<file path="config.mk">
export PLATFORM = ihp-sg13g2
export DESIGN_NAME = alu_issue_queue_flat
export DESIGN_NICKNAME = d
export VERILOG_FILES = /design/src/rtl/alu_issue_queue_if.sv /design/src/rtl/alu_issue_queue.sv /design/src/flat_wrapper.sv
export SDC_FILE = /design/constraint.sdc
export NUM_CORES = 1
export LEC_CHECK = 0
export BUFFER_PORTS_ARGS = -buffer_cell sg13g2_buf_2
export CAP_MARGIN = 5
export CORE_AREA = 17 17 126 129
export DETAILED_ROUTE_END_ITERATION = 10
export DIE_AREA = 0 0 143 146
export GPL_ROUTABILITY_DRIVEN = 0
export PLACE_DENSITY = 0.8
export SYNTH_ARGS = -nofsm -noshare
export SYNTH_HDL_FRONTEND = slang
export SYNTH_SLANG_ARGS = --single-unit
</file>
<file path="constraint.sdc">
create_clock -name clk -period 1.9 [get_ports clk]
set_clock_uncertainty 0.15 [all_clocks]
set_input_delay 0.285 -clock clk [delete_from_list [all_inputs] [get_ports clk]]
set_output_delay 0.285 -clock clk [all_outputs]
set_load 0.02 [all_outputs]
</file>
<file path="src/rtl/alu_issue_queue_if.sv">
// Command-side handshake, ALU issue bus and status for alu_issue_queue.
// master drives commands and controls; slave is the queue itself.
interface alu_issue_queue_if #(
  parameter int unsigned DEPTH = 4,
  parameter int unsigned SEQ_W = 4
);
  localparam int unsigned CNT_W = $clog2(DEPTH) + 1;

  logic             in_valid;
  logic             in_ready;
  logic [1:0]       in_sel;
  logic [3:0]       in_a;
  logic [3:0]       in_b;
  logic             stall;
  logic             err_clr;
  logic             alu_valid;
  logic [1:0]       alu_sel;
  logic [3:0]       alu_a;
  logic [3:0]       alu_b;
  logic             res_valid;
  logic [SEQ_W-1:0] res_seq;
  logic             div0_err;
  logic [CNT_W-1:0] count;

  modport master (
    output in_valid, in_sel, in_a, in_b, stall, err_clr,
    input  in_ready, alu_valid, alu_sel, alu_a, alu_b, res_valid, res_seq, div0_err, count
  );

  modport slave (
    input  in_valid, in_sel, in_a, in_b, stall, err_clr,
    output in_ready, alu_valid, alu_sel, alu_a, alu_b, res_valid, res_seq, div0_err, count
  );
endinterface

</file>
<file path="src/rtl/alu_issue_queue.sv">
// Command FIFO and issue controller in front of the registered 4-bit ALU; screens div-by-zero
// and emits a result strobe aligned with the ALU output register.
module alu_issue_queue #(
  parameter int unsigned DEPTH = 4,
  parameter int unsigned SEQ_W = 4
) (
  input logic            clk,
  input logic            reset,
  alu_issue_queue_if.slave bus
);
  localparam int unsigned PTR_W = $clog2(DEPTH);
  localparam int unsigned CNT_W = PTR_W + 1;

  logic [1:0] mem_sel [DEPTH];
  logic [3:0] mem_a   [DEPTH];
  logic [3:0] mem_b   [DEPTH];

  logic [PTR_W-1:0] wr_ptr_q, wr_ptr_d, rd_ptr_q, rd_ptr_d;
  logic [CNT_W-1:0] count_q, count_d;
  logic [SEQ_W-1:0] seq_q, seq_d;
  logic             alu_valid_q, alu_valid_d;
  logic [1:0]       alu_sel_q, alu_sel_d;
  logic [3:0]       alu_a_q, alu_a_d, alu_b_q, alu_b_d;
  logic [SEQ_W-1:0] alu_seq_q, alu_seq_d;
  logic             res_valid_q, res_valid_d;
  logic [SEQ_W-1:0] res_seq_q, res_seq_d;
  logic             div0_err_q, div0_err_d;

  logic       ready, push, pop, div0, issue;
  logic [1:0] head_sel;
  logic [3:0] head_a, head_b;

  // Readiness comes from state only, so a full queue never accepts on a popping edge.
  assign ready    = count_q < CNT_W'(DEPTH);
  assign push     = bus.in_valid & ready;
  assign pop      = (count_q != '0) & ~bus.stall;
  assign head_sel = mem_sel[rd_ptr_q];
  assign head_a   = mem_a[rd_ptr_q];
  assign head_b   = mem_b[rd_ptr_q];
  assign div0     = pop & (head_sel == 2'd3) & (head_b == 4'd0);
  assign issue    = pop & ~div0;

  always_ff @(posedge clk) begin
    if (push) begin
      mem_sel[wr_ptr_q] <= bus.in_sel;
      mem_a[wr_ptr_q]   <= bus.in_a;
      mem_b[wr_ptr_q]   <= bus.in_b;
    end
  end

  always_comb begin
    wr_ptr_d    = wr_ptr_q;
    rd_ptr_d    = rd_ptr_q;
    count_d     = count_q;
    seq_d       = seq_q;
    alu_valid_d = issue;
    alu_sel_d   = alu_sel_q;
    alu_a_d     = alu_a_q;
    alu_b_d     = alu_b_q;
    alu_seq_d   = alu_seq_q;
    res_valid_d = alu_valid_q;
    res_seq_d   = res_seq_q;
    div0_err_d  = div0_err_q;

    if (push) wr_ptr_d = wr_ptr_q + PTR_W'(1);
    if (pop)  rd_ptr_d = rd_ptr_q + PTR_W'(1);

    case ({push, pop})
      2'b10:   count_d = count_q + CNT_W'(1);
      2'b01:   count_d = count_q - CNT_W'(1);
      default: count_d = count_q;
    endcase

    if (issue) begin
      alu_sel_d = head_sel;
      alu_a_d   = head_a;
      alu_b_d   = head_b;
      alu_seq_d = seq_q;
      seq_d     = seq_q + SEQ_W'(1);
    end

    // res_* shadows the ALU output register one cycle behind alu_*.
    if (alu_valid_q) res_seq_d = alu_seq_q;

    if (div0)             div0_err_d = 1'b1;
    else if (bus.err_clr) div0_err_d = 1'b0;
  end

  always_ff @(posedge clk or posedge reset) begin
    if (reset) begin
      wr_ptr_q    <= '0;
      rd_ptr_q    <= '0;
      count_q     <= '0;
      seq_q       <= '0;
      alu_valid_q <= 1'b0;
      alu_sel_q   <= '0;
      alu_a_q     <= '0;
      alu_b_q     <= '0;
      alu_seq_q   <= '0;
      res_valid_q <= 1'b0;
      res_seq_q   <= '0;
      div0_err_q  <= 1'b0;
    end else begin
      wr_ptr_q    <= wr_ptr_d;
      rd_ptr_q    <= rd_ptr_d;
      count_q     <= count_d;
      seq_q       <= seq_d;
      alu_valid_q <= alu_valid_d;
      alu_sel_q   <= alu_sel_d;
      alu_a_q     <= alu_a_d;
      alu_b_q     <= alu_b_d;
      alu_seq_q   <= alu_seq_d;
      res_valid_q <= res_valid_d;
      res_seq_q   <= res_seq_d;
      div0_err_q  <= div0_err_d;
    end
  end

  assign bus.in_ready  = ready;
  assign bus.count     = count_q;
  assign bus.alu_valid = alu_valid_q;
  assign bus.alu_sel   = alu_sel_q;
  assign bus.alu_a     = alu_a_q;
  assign bus.alu_b     = alu_b_q;
  assign bus.res_valid = res_valid_q;
  assign bus.res_seq   = res_seq_q;
  assign bus.div0_err  = div0_err_q;
endmodule

</file>
<file path="src/flat_wrapper.sv">
// flat-port wrapper written by rule: the top's interface ports become plain ports
module alu_issue_queue_flat 
#(
  parameter int unsigned DEPTH = 4,
  parameter int unsigned SEQ_W = 4
)
  (clk, reset, bus_in_valid, bus_in_sel, bus_in_a, bus_in_b, bus_stall, bus_err_clr, bus_in_ready, bus_alu_valid, bus_alu_sel, bus_alu_a, bus_alu_b, bus_res_valid, bus_res_seq, bus_div0_err, bus_count);
  alu_issue_queue_if #(.DEPTH(DEPTH), .SEQ_W(SEQ_W)) bus_i ();
  input logic clk;
  input logic reset;
  input wire logic [$bits(bus_i.in_valid)-1:0] bus_in_valid;
  input wire logic [$bits(bus_i.in_sel)-1:0] bus_in_sel;
  input wire logic [$bits(bus_i.in_a)-1:0] bus_in_a;
  input wire logic [$bits(bus_i.in_b)-1:0] bus_in_b;
  input wire logic [$bits(bus_i.stall)-1:0] bus_stall;
  input wire logic [$bits(bus_i.err_clr)-1:0] bus_err_clr;
  output wire logic [$bits(bus_i.in_ready)-1:0] bus_in_ready;
  output wire logic [$bits(bus_i.alu_valid)-1:0] bus_alu_valid;
  output wire logic [$bits(bus_i.alu_sel)-1:0] bus_alu_sel;
  output wire logic [$bits(bus_i.alu_a)-1:0] bus_alu_a;
  output wire logic [$bits(bus_i.alu_b)-1:0] bus_alu_b;
  output wire logic [$bits(bus_i.res_valid)-1:0] bus_res_valid;
  output wire logic [$bits(bus_i.res_seq)-1:0] bus_res_seq;
  output wire logic [$bits(bus_i.div0_err)-1:0] bus_div0_err;
  output wire logic [$bits(bus_i.count)-1:0] bus_count;
  assign bus_i.in_valid = bus_in_valid;
  assign bus_i.in_sel = bus_in_sel;
  assign bus_i.in_a = bus_in_a;
  assign bus_i.in_b = bus_in_b;
  assign bus_i.stall = bus_stall;
  assign bus_i.err_clr = bus_err_clr;
  assign bus_in_ready = bus_i.in_ready;
  assign bus_alu_valid = bus_i.alu_valid;
  assign bus_alu_sel = bus_i.alu_sel;
  assign bus_alu_a = bus_i.alu_a;
  assign bus_alu_b = bus_i.alu_b;
  assign bus_res_valid = bus_i.res_valid;
  assign bus_res_seq = bus_i.res_seq;
  assign bus_div0_err = bus_i.div0_err;
  assign bus_count = bus_i.count;
  alu_issue_queue #(.DEPTH(DEPTH), .SEQ_W(SEQ_W)) u_core (.clk(clk), .reset(reset), .bus(bus_i));
endmodule
</file>
# [After elaboration in Yosys (flattened, before gate mapping)]
# Memories as Yosys holds them, arrays and structs flattened. A register that Yosys moved wholly into a read port is not among the register bits.
# Cells that the tools add are included.
[word_totals] output_inout_bits=21 input_bits=15 elab_cells=39 mem_count=3 ramBits=40 regBits=28
[classes] addsub=5 n_reduce_logical=4 eq_ne=3 bitwise=7 order_cmp=1 mux=5
[mem_list] name="u_core.mem_a" depth=4 width=4 rd=1 rd_ports_with_merged_regs=1 wr=1 line_no="alu_issue_queue.sv:15" rtl="logic [3:0] mem_a [DEPTH];"
[mem_list] name="u_core.mem_b" depth=4 width=4 rd=1 rd_ports_with_merged_regs=0 wr=1 line_no="alu_issue_queue.sv:16" rtl="logic [3:0] mem_b [DEPTH];"
[mem_list] name="u_core.mem_sel" depth=4 width=2 rd=1 rd_ports_with_merged_regs=0 wr=1 line_no="alu_issue_queue.sv:14" rtl="logic [1:0] mem_sel [DEPTH];"
[op_table] operator="3-bit case mux with 2 select lines" n=1
[op_table] operator="1-bit bitwise AND" n=5
[op_table] operator="2-bit by 1-bit adder with 2-bit output, second input constant" n=2
[op_table] operator="4-bit by 1-bit adder with 4-bit output, second input constant" n=1
[op_table] operator="2-bit equality test, second input constant" n=2
[op_table] operator="4-bit logical NOT" n=1
[op_table] operator="1-bit two-way mux" n=4
[op_table] operator="2-bit nonzero test" n=2
[op_table] operator="3-bit by 1-bit adder with 3-bit output, second input constant" n=1
[op_table] operator="3-bit < comparator, second input constant" n=1
[op_table] operator="3-bit nonzero test" n=1
[op_table] operator="3-bit by 1-bit subtractor with 3-bit output, second input constant" n=1
[op_table] operator="2-bit by 1-bit equality test with 1-bit output, second input constant" n=1
[op_table] operator="1-bit NOT" n=2

# [Depth between registers and ports, before layout]
# Gate-level depths: netlist of the first run.
[depth] word_depth=6 depth_mapped=9 depth_no_buf=6

# [Worst setup path before layout of the first run]
# No wires, ideal clock.
[synth_path] kind="flip-flop to flip-flop" from="reg u_core.rd_ptr_q[0]" to="reg u_core.alu_seq_q[1]" n_path_buf=3 t_required_ns=1.632 setup_slack_ns=0.399 path_stages_with_launch=10 arrival_time_ns=1.232 cell_sequence="dfrbpq_1 > buf_8 > buf_16 > mux4_1 > nor2_1 > nand4_1 > nand2_2 > inv_4 > buf_16 > mux2_1"
[synth_between] elab_chain_cells=6
[synth_lines] item="from (decl)" line_no="alu_issue_queue.sv:18" rtl="logic [PTR_W-1:0] wr_ptr_q, wr_ptr_d, rd_ptr_q, rd_ptr_d;"
[synth_lines] item="from (signal assigned)" line_no="alu_issue_queue.sv:105" rtl="rd_ptr_q <= rd_ptr_d;"
[synth_lines] item="memory 4 x 2 bit"
[synth_lines] item="2-bit equality test" line_no="alu_issue_queue.sv:40" rtl="assign div0 = pop & (head_sel == 2'd3) & (head_b == 4'd0);"
[synth_lines] item="1-bit bitwise AND" line_no="alu_issue_queue.sv:40"
[synth_lines] item="1-bit bitwise AND (*)" line_no="alu_issue_queue.sv:40"
[synth_lines] item="1-bit NOT (*)" line_no="alu_issue_queue.sv:41" rtl="assign issue = pop & ~div0;"
[synth_lines] item="1-bit bitwise AND (*)" line_no="alu_issue_queue.sv:41"
[synth_lines] item="named net u_core.alu_valid_d" line_no="alu_issue_queue.sv:21" rtl="logic alu_valid_q, alu_valid_d;"
[synth_lines] item="to (signal assigned)" line_no="alu_issue_queue.sv:112" rtl="alu_seq_q <= alu_seq_d;"
[synth_lines] item="to (decl)" line_no="alu_issue_queue.sv:24" rtl="logic [SEQ_W-1:0] alu_seq_q, alu_seq_d;"
# Mark *: on every way through the listed nets, which the timed path passes. The rest lies on a longest branch.
# A chain may end at the register's enable or synchronous reset.

# [Worst setup path in the final report of the first run]
[layout_path] from="reg u_core.rd_ptr_q[0]" to="reg u_core.alu_b_q[1], in the netlist u_core.bus.alu_b[1]"
[layout_between] elab_chain_cells=6
[layout_lines] item="memory 4 x 2 bit"
[layout_lines] item="2-bit equality test" line_no="alu_issue_queue.sv:40"
[layout_lines] item="1-bit bitwise AND (2 in series)" line_no="alu_issue_queue.sv:40"
[layout_lines] item="1-bit NOT" line_no="alu_issue_queue.sv:41"
[layout_lines] item="1-bit bitwise AND" line_no="alu_issue_queue.sv:41"
[layout_lines] item="to (signal assigned)" line_no="alu_issue_queue.sv:111" rtl="alu_b_q <= alu_b_d;"
[layout_lines] item="to (decl)" line_no="alu_issue_queue.sv:23" rtl="logic [3:0] alu_a_q, alu_a_d, alu_b_q, alu_b_d;"
# Parallel ways exist; a longest one is shown, timed or not.

==> impl_metrics.py, run 1 <==
metrics = {
    "finish": {
        "final_cells": 316,
        "num_antenna_cells": 0,
        "layout-drive-gt1-share_pct": 19.62,
        "layout_common_cells": "72 x dfrbpq_1, 51 x mux2_1, 40 x tiehi",
        "nNetsFinal": 325,
        "nFillCells": 581,
        "mostFrequentLayoutCell": "dfrbpq_1",
        "stdcell_area_sq_um": 6681,
        "syn_to_final_growth_pct": 17.90,
    },
    "timing": {
        "fin_crit_sh_pct": 92.05,
        "fanout_violations": 1,
        "rsz0062_at_grt": "false",
        "slew_headroom_pct": 81.32,
        "tightestPinTransition_ns": 0.4683,
        "setup_tns_ns": 0,
        "maxSlewViolCount": 0,
        "fmax_mhz": 571.7,
        "holdWs_ns": 0.01831,
        "setup_viol": 0,
        "hold_viol": 0,
        "period_minus_slack_ns": 1.749,
    },
    "synthesis": {
        "synth_seq_cells": 72,
        "ys_seq_area_share_pct": 62.25,
        "avgSynthCellArea_sq_um": 27.37,
        "ys_warn_count": 1,
        "yosysUniqueCellTypes": 26,
        "synth_cells": 207,
        "syn_area_sq_um": 5666,
    },
    "cts": {
        "clock_latency_ns": 0.33,
        "hold_buffers": 1,
        "cts_resized": 0,
        "htree_levels": 4,
        "clock_path_buffers": 2,
        "post-cts-setup-buffers": 0,
        "root_buffer": "buf_4",
        "cts.clk_slew.worst_paths_ns": 0.03,
        "cts_sinks": 72,
        "cts_buffers": 17,
        "cts_tree": "done",
    },
    "flow_run": {
        "cap_violations": 0,
    },
    "detailed_routing": {
        "postRouteAntennaNets": 0,
        "routed_wl_microns": 8305,
        "wl_per_cell_microns": 26.28,
        "drt_iter0_markers": 59,
        "num_vias": 1790,
        "dr_wl_metal3_microns": 3838,
        "drt-pass1-iter-count": 4,
        "viasPerCell": 5.665,
        "dr_wl_metal4_microns": 76,
        "drcViolationCount": 0,
        "metal2_length_microns": 4391,
    },
    "worst_setup_path": {
        "rrSetupSlack_ns": 0.15,
        "worst-r2r-cell-count": 8,
        "r2r-start": "u_core.rd_ptr_q[0]",
        "start_kind": "register",
        "crit_chain": "buf_2 -> mux4_1 -> nor2b_1 -> nand4_1 -> nand2_2 -> inv_4 -> buf_1 -> mux2_1",
        "cp.arrival_ns": 1.81,
        "endpoint_kind": "register",
        "reg2reg_to": "u_core.bus.alu_b[1]",
        "crit_path_end": "u_core.bus.alu_b[1]",
        "cp-startpoint": "u_core.rd_ptr_q[0]",
        "path_class": "register to register",
        "cpMaxStageDelayCell": "dfrbpq_1",
        "critPathMaxFanout": 7,
        "cp_data_required_time_ns": 1.96,
        "slowest_delay_ns": 0.31,
    },
    "die": {
        "die_h_microns": 146,
        "start_util_pct": 47.65,
        "row_count": 29,
        "core_area_sq_um": 11890,
        "dieArea_sq_um": 20880,
        "taps": 0,
        "die_w_microns": 143,
        "io-pin-count": 36,
    },
    "global_routing": {
        "grtUsageTotal_pct": 5.840,
        "grt-ovfl-total": 0,
        "grt_pass1_wl_microns": 13400,
        "grt_pass1_vias": 2003,
        "antenna_found_initial": 0,
        "grt_max_degree": 17,
    },
    "pwr": {
        "power.switching_w": 0.001225,
        "internal_power_w": 0.004506,
        "power.share.combinational_pct": 23.0,
        "seqPwrFrac_pct": 58.7,
        "power_density_nw_per_um2": 857.8,
        "vdd_drop_max_uv": 8106,
        "p_leak_nw": 375.3,
        "clockPowerShare_pct": 18.3,
        "swShare_pct": 21.37,
    },
    "placed_design": {
        "io_buffer_count": 35,
        "dpl.cell_count": 290,
        "placed_cell_area_sq_um": 6229,
        "hpwl_microns": 6328,
    },
    "outcome": {
        "violations": "max-fanout violations",
        "outcome": "finished with violations",
    },
    "worst_hold_path": {
        "hold_class": "input port to register",
        "min-delay-start": "bus_in_a[2]",
    },
}
per-stage QoR:
| step | power [W] | utilization (%) | setup WS, ns |
|---|---|---|---|
| global route | 0.006000 | 56.18 | 0.02429 |
| floorplan | 0.004383 | - | 0.3993 |
| global placement | 0.004654 | 52.38 | 0.2384 |
| detailed placement | 0.004713 | 52.38 | 0.1671 |
| finish | 0.005731 | 56.18 | 0.1510 |
| CTS | 0.005781 | 56.18 | 0.1352 |
power groups by stage:
stage	Clock [W]	Sequential (W)	Combinational, W
6_report	0.00105	0.00337	0.00132
5_1_grt	0.00113	0.00344	0.00143
4_1_cts	0.00107	0.00338	0.00133
3_5_place_dp	0	0.00339	0.00132
3_3_place_gp	0	0.00337	0.00128
2_1_floorplan	0	0.00335	0.00103
sequential cells by signal (all words and copies together) (netlist names), 4 cells and up:
name                flops
u_core.bus.res_seq      4
u_core.bus.alu_a        4
u_core.bus.alu_b        4
u_core.mem_b           16
u_core.mem_a           16
u_core.seq_q            4
u_core.mem_sel          8
u_core.alu_seq_q        4
synth_stat cells:
master	instances	area, sq um
nand4_1	2	21.77
tiehi	1	7.258
a21oi_1	2	18.14
mux2_1	51	925.3
a22oi_1	2	21.70
mux2_2	4	79.83
nand2_1	6	43.55
or2_1	1	9.072
nand2_2	1	10.89
buf_1	5	36.29
nor2_1	6	43.55
o21ai_1	7	63.50
buf_16	2	90.72
dfrbpq_1	72	3527
xnor2_1	6	87.09
mux4_1	10	381.0
nand2b_1	1	9.072
and3_1	1	12.70
inv_1	8	43.55
xor2_1	3	43.55
nor3_1	5	45.36
nor2b_1	3	27.22
and2_1	1	9.072
buf_8	3	70.76
inv_4	1	10.89
nand3_1	3	27.22
layout make-up:
| type | instances | area [sq um] | area share [%] |
|---|---|---|---|
| flip-flops and latches | 72 | 3527 | 52.80 |
| multi-input cells | 115 | 1880 | 28.14 |
| repair buffers | 55 | 493.5 | 7.387 |
| clock buffers | 17 | 391.9 | 5.866 |
| tie cells | 40 | 290.3 | 4.345 |
| inverters | 9 | 54.43 | 0.8148 |
| clock inverters | 8 | 43.55 | 0.6518 |
critical path, delay by kind of cell, from the launching register on:
kind | cells | cell delay [ns]
simple gates | 3 | 0.32
buf+inv | 3 | 0.43
mux | 2 | 0.43
flops | 1 | 0.31
how the worst min path moves through the flow:
stage | to | slack, ns | depth (start not counted)
4_1_cts | u_core.mem_a[2][2] | 0.004 | 2
3_3_place_gp | u_core.seq_q[3] | 0.12 | 1
3_5_place_dp | u_core.seq_q[3] | 0.12 | 1
5_1_grt | u_core.mem_a[2][2] | 0.001 | 2
2_1_floorplan | u_core.seq_q[0] | 0.11 | 1
6_report | u_core.mem_a[2][2] | 0.02 | 2
metal layers:
metal,vias to the layer above,share of wire (%),track usage (%)
Metal4,0,0.92,0
Metal5,-,0,0
Metal2,803,53,14.20
Metal3,11,46,9.581
Metal1,976,-,-
cell families (layout without fill, tap and decap cells):
logic type | after synthesis | after routing | share of synthesized area, %
XOR/XNOR | 9 | 9 | 2.306
AND/OR/NAND/NOR | 30 | 30 | 4.579
multiplexers | 65 | 65 | 24.46
flip-flops | 72 | 72 | 62.25
other | 1 | 40 | 0.1281
buffers and inverters | 19 | 89 | 4.451
AO/OA/AOI/OAI | 11 | 11 | 1.824
No activity file was read; power rests on OpenSTA's default activity.
==> inputs of run 2 (changes only) <==
--- a/config.mk
+++ b/config.mk
@@ -5,13 +5,15 @@
 export SDC_FILE = /design/constraint.sdc
 export NUM_CORES = 1
 export LEC_CHECK = 0
+export ABC_AREA = 1
 export BUFFER_PORTS_ARGS = -buffer_cell sg13g2_buf_2
 export CAP_MARGIN = 5
-export CORE_AREA = 17 17 126 129
+export CORE_AREA = 17 17 117 145
 export DETAILED_ROUTE_END_ITERATION = 10
-export DIE_AREA = 0 0 143 146
+export DIE_AREA = 0 0 134 162
 export GPL_ROUTABILITY_DRIVEN = 0
-export PLACE_DENSITY = 0.8
+export GPL_TIMING_DRIVEN = 0
+export PLACE_DENSITY = 0.79
 export SYNTH_ARGS = -nofsm -noshare
 export SYNTH_HDL_FRONTEND = slang
 export SYNTH_SLANG_ARGS = --single-unit
==> run 2 against run 1 <==
Effect of this change:
- the flow still finishes with violations (max-fanout violations)
- non-clock buffer count rose by 25
- first-iteration DRC count rose by 140%
- largest cell class unchanged
- clock power is essentially flat
- final area is 8.5% higher
- combinational power rose by 23%
- area after synthesis is 5.2% higher
- worst hold slack better by 0.016 ns
- wire length grew 30%
- global-route usage is 1.3 points higher
- worst setup slack better by 0.023 ns
==> impl_metrics.py, run 2 <==
metrics = {
    "outcome": {
        "outcome": "finished with violations",
        "violations": "max-fanout violations",
    },
    "finish": {
        "layout_common_cells": "119 x nand2_1, 71 x dfrbpq_1, 43 x buf_2",
        "top_regs": "u_core.mem_a: 16 flops, u_core.mem_b: 16 flops, u_core.mem_sel: 8 flops",
        "mostFrequentLayoutCell": "nand2_1",
        "nNetsFinal": 492,
        "syn_to_final_growth_pct": 21.68,
        "nFillCells": 661,
        "stdcell_area_sq_um": 7250,
        "num_antenna_cells": 0,
        "layout-drive-gt1-share_pct": 17.81,
    },
    "detailed_routing": {
        "num_vias": 2701,
        "viasPerCell": 5.592,
        "drcViolationCount": 0,
        "drt_iter0_markers": 144,
        "postRouteAntennaNets": 0,
        "wl_per_cell_microns": 22.30,
        "routed_wl_microns": 10770,
        "drt-pass1-iter-count": 4,
    },
    "worst_setup_path": {
        "critPathMaxFanout": 8,
        "endpoint_kind": "register",
        "cp_data_required_time_ns": 1.96,
        "cp.arrival_ns": 1.79,
        "start_kind": "register",
        "path_class": "register to register",
    },
    "pwr": {
        "power_density_nw_per_um2": 817.8,
        "internal_power_w": 0.004333,
        "clockPowerShare_pct": 17.8,
        "seqPwrFrac_pct": 54.8,
        "vdd_drop_max_uv": 18670,
        "power.switching_w": 0.001596,
        "swShare_pct": 26.91,
        "p_leak_nw": 362.1,
        "power.share.combinational_pct": 27.4,
    },
    "synthesis": {
        "synth_cells": 356,
        "ys_warn_count": 1,
        "yosys.area.top_type": "dfrbpq_1",
        "ys.flop_type": "dfrbpq_1",
        "yosysUniqueCellTypes": 26,
        "ys_seq_area_share_pct": 59.20,
        "synthTopCellsByArea": "dfrbpq_1 59%, nand2_1 14%, o21ai_1 6.4%, nand3_1 4.1%, inv_1 2.1%",
        "synth_top_area_share_pct": 59.20,
        "synth.cells.most_frequent": "119 x nand2_1, 72 x dfrbpq_1, 42 x o21ai_1",
        "post-synth-top-count-cell": "nand2_1",
        "avgSynthCellArea_sq_um": 16.74,
        "synth_seq_cells": 72,
        "syn_area_sq_um": 5958,
    },
    "timing": {
        "setup_viol": 0,
        "maxSlewViolCount": 0,
        "holdWs_ns": 0.03439,
        "rsz0062_at_grt": "false",
        "tightestPinTransition_ns": 0.2654,
        "fanout_violations": 1,
        "fin_crit_sh_pct": 90.85,
        "period_minus_slack_ns": 1.726,
        "slew_headroom_pct": 89.42,
        "fmax_mhz": 579.3,
        "hold_viol": 0,
    },
    "die": {
        "row_count": 33,
        "die_w_microns": 134,
        "taps": 0,
        "core_area_sq_um": 12390,
        "dieArea_sq_um": 21710,
        "start_util_pct": 48.07,
        "io-pin-count": 36,
        "die_h_microns": 162,
    },
    "placed_design": {
        "hpwl_microns": 8059,
        "placed_cell_area_sq_um": 6741,
        "io_buffer_count": 35,
    },
    "cts": {
        "cts.clk_slew.worst_paths_ns": 0.03,
        "cts_sinks": 72,
        "clock_latency_ns": 0.33,
        "htree_levels": 4,
        "root_buffer": "buf_4",
        "cts_buffers": 17,
        "clock_path_buffers": 2,
        "cts_tree": "done",
    },
    "flow_run": {
        "cap_violations": 0,
    },
    "global_routing": {
        "grtUsageTotal_pct": 7.182,
        "grt_pass1_wl_microns": 17010,
        "grt_pass1_vias": 2639,
        "antenna_found_initial": 0,
        "grt-ovfl-total": 0,
        "grt_max_degree": 17,
    },
    "worst_hold_path": {
        "hold_class": "input port to register",
    },
}
run 2: timing repair:
item / in CTS / in global routing
pin swaps: 0 / 1
hold buffers: 1 / 1
setup buffers: 0 / 1
hold endpoints to repair: 1 / 1
setup endpoints to repair: 8 / 10
gates resized for setup: 5 / 8
run 2: cell families after synthesis:
group / count (synthesis) / synth area share [%]
multiplexers: 5 / 1.523
other: 1 / 0.1218
XOR/XNOR: 7 / 1.705
flip-flops: 72 / 59.20
buffers and inverters: 42 / 5.603
AO/OA/AOI/OAI: 57 / 8.919
AND/OR/NAND/NOR: 172 / 22.93
run 2: worst paths after layout:
kind	cells after the start	start	end	slack [ns]
setup / recovery	14	u_core.rd_ptr_q[1]	u_core.bus.alu_b[0]	0.17
hold / removal	3	bus_in_sel[1]	u_core.mem_sel[0][1]	0.03
setup reg to reg	14	u_core.rd_ptr_q[1]	u_core.bus.alu_b[0]	0.17
hold reg to reg	2	u_core.bus.alu_a[2]	u_core.bus.alu_a[2]	0.14
max in group asynchronous	5	reset	u_core.alu_seq_q[0]	0.88
min in group asynchronous	3	reset	u_core.bus.res_seq[3]	0.14
run 2: worst max-delay path: stages, from the launching register on:
cell and delay (ns):
dfrbpq_1 0.21, buf_2 0.10, buf_2 0.16, nand3_1 0.11, nand2_1 0.09, nand2_1 0.07, nor2_1 0.09, nand2_2 0.07
buf_4 0.10, nand2_2 0.05, buf_4 0.12, buf_8 0.08, buf_4 0.12, nand2_2 0.06, nand2_1 0.03
run 2: layout make-up:
type	count	area, sq um	area share [%]
flip-flops and latches	72	3529	48.67
plain buffers	17	190.5	2.628
clock buffers	17	391.9	5.405
tie cells	40	290.3	4.004
clock inverters	8	43.55	0.6006
multi-input cells	241	2090	28.83
repair buffers	63	571.5	7.883
inverters	25	143.3	1.977
run 2: per-layer routing:
| metal | routed length [microns] | vias up | global-route usage (%) | share of wire, % |
|---|---|---|---|---|
| Metal5 | 0 | - | 0 | 0 |
| Metal4 | 288 | 0 | 0 | 2.7 |
| Metal3 | 4220 | 69 | 9.914 | 39 |
| Metal2 | 6260 | 1213 | 19.96 | 58 |
| Metal1 | - | 1419 | - | - |
run 2: power groups by stage:
stage                     Clock [W]  Combinational, W  Sequential [W]
after floorplan                   0           0.00101         0.00330
after global routing        0.00114           0.00181         0.00329
after global placement            0           0.00147         0.00324
after CTS                   0.00107           0.00161         0.00325
final                       0.00106           0.00162         0.00325
after detailed placement          0           0.00159         0.00326
run 2: metrics by stage:
step | cells | utilization [%] | setup TNS (ns) | total power (W) | setup slack [ns]
final | 483 | 58.50 | 0 | 0.005929 | 0.1738
after global routing | 483 | 58.50 | 0 | 0.006241 | 0.02403
after CTS | 481 | 58.10 | 0 | 0.005927 | 0.005689
after detailed placement | 455 | 54.38 | -1.672 | 0.004852 | -0.2299
after global placement | 430 | 52.92 | 0 | 0.004713 | 0.4258
after floorplan | 395 | - | 0 | 0.004307 | 0.5969
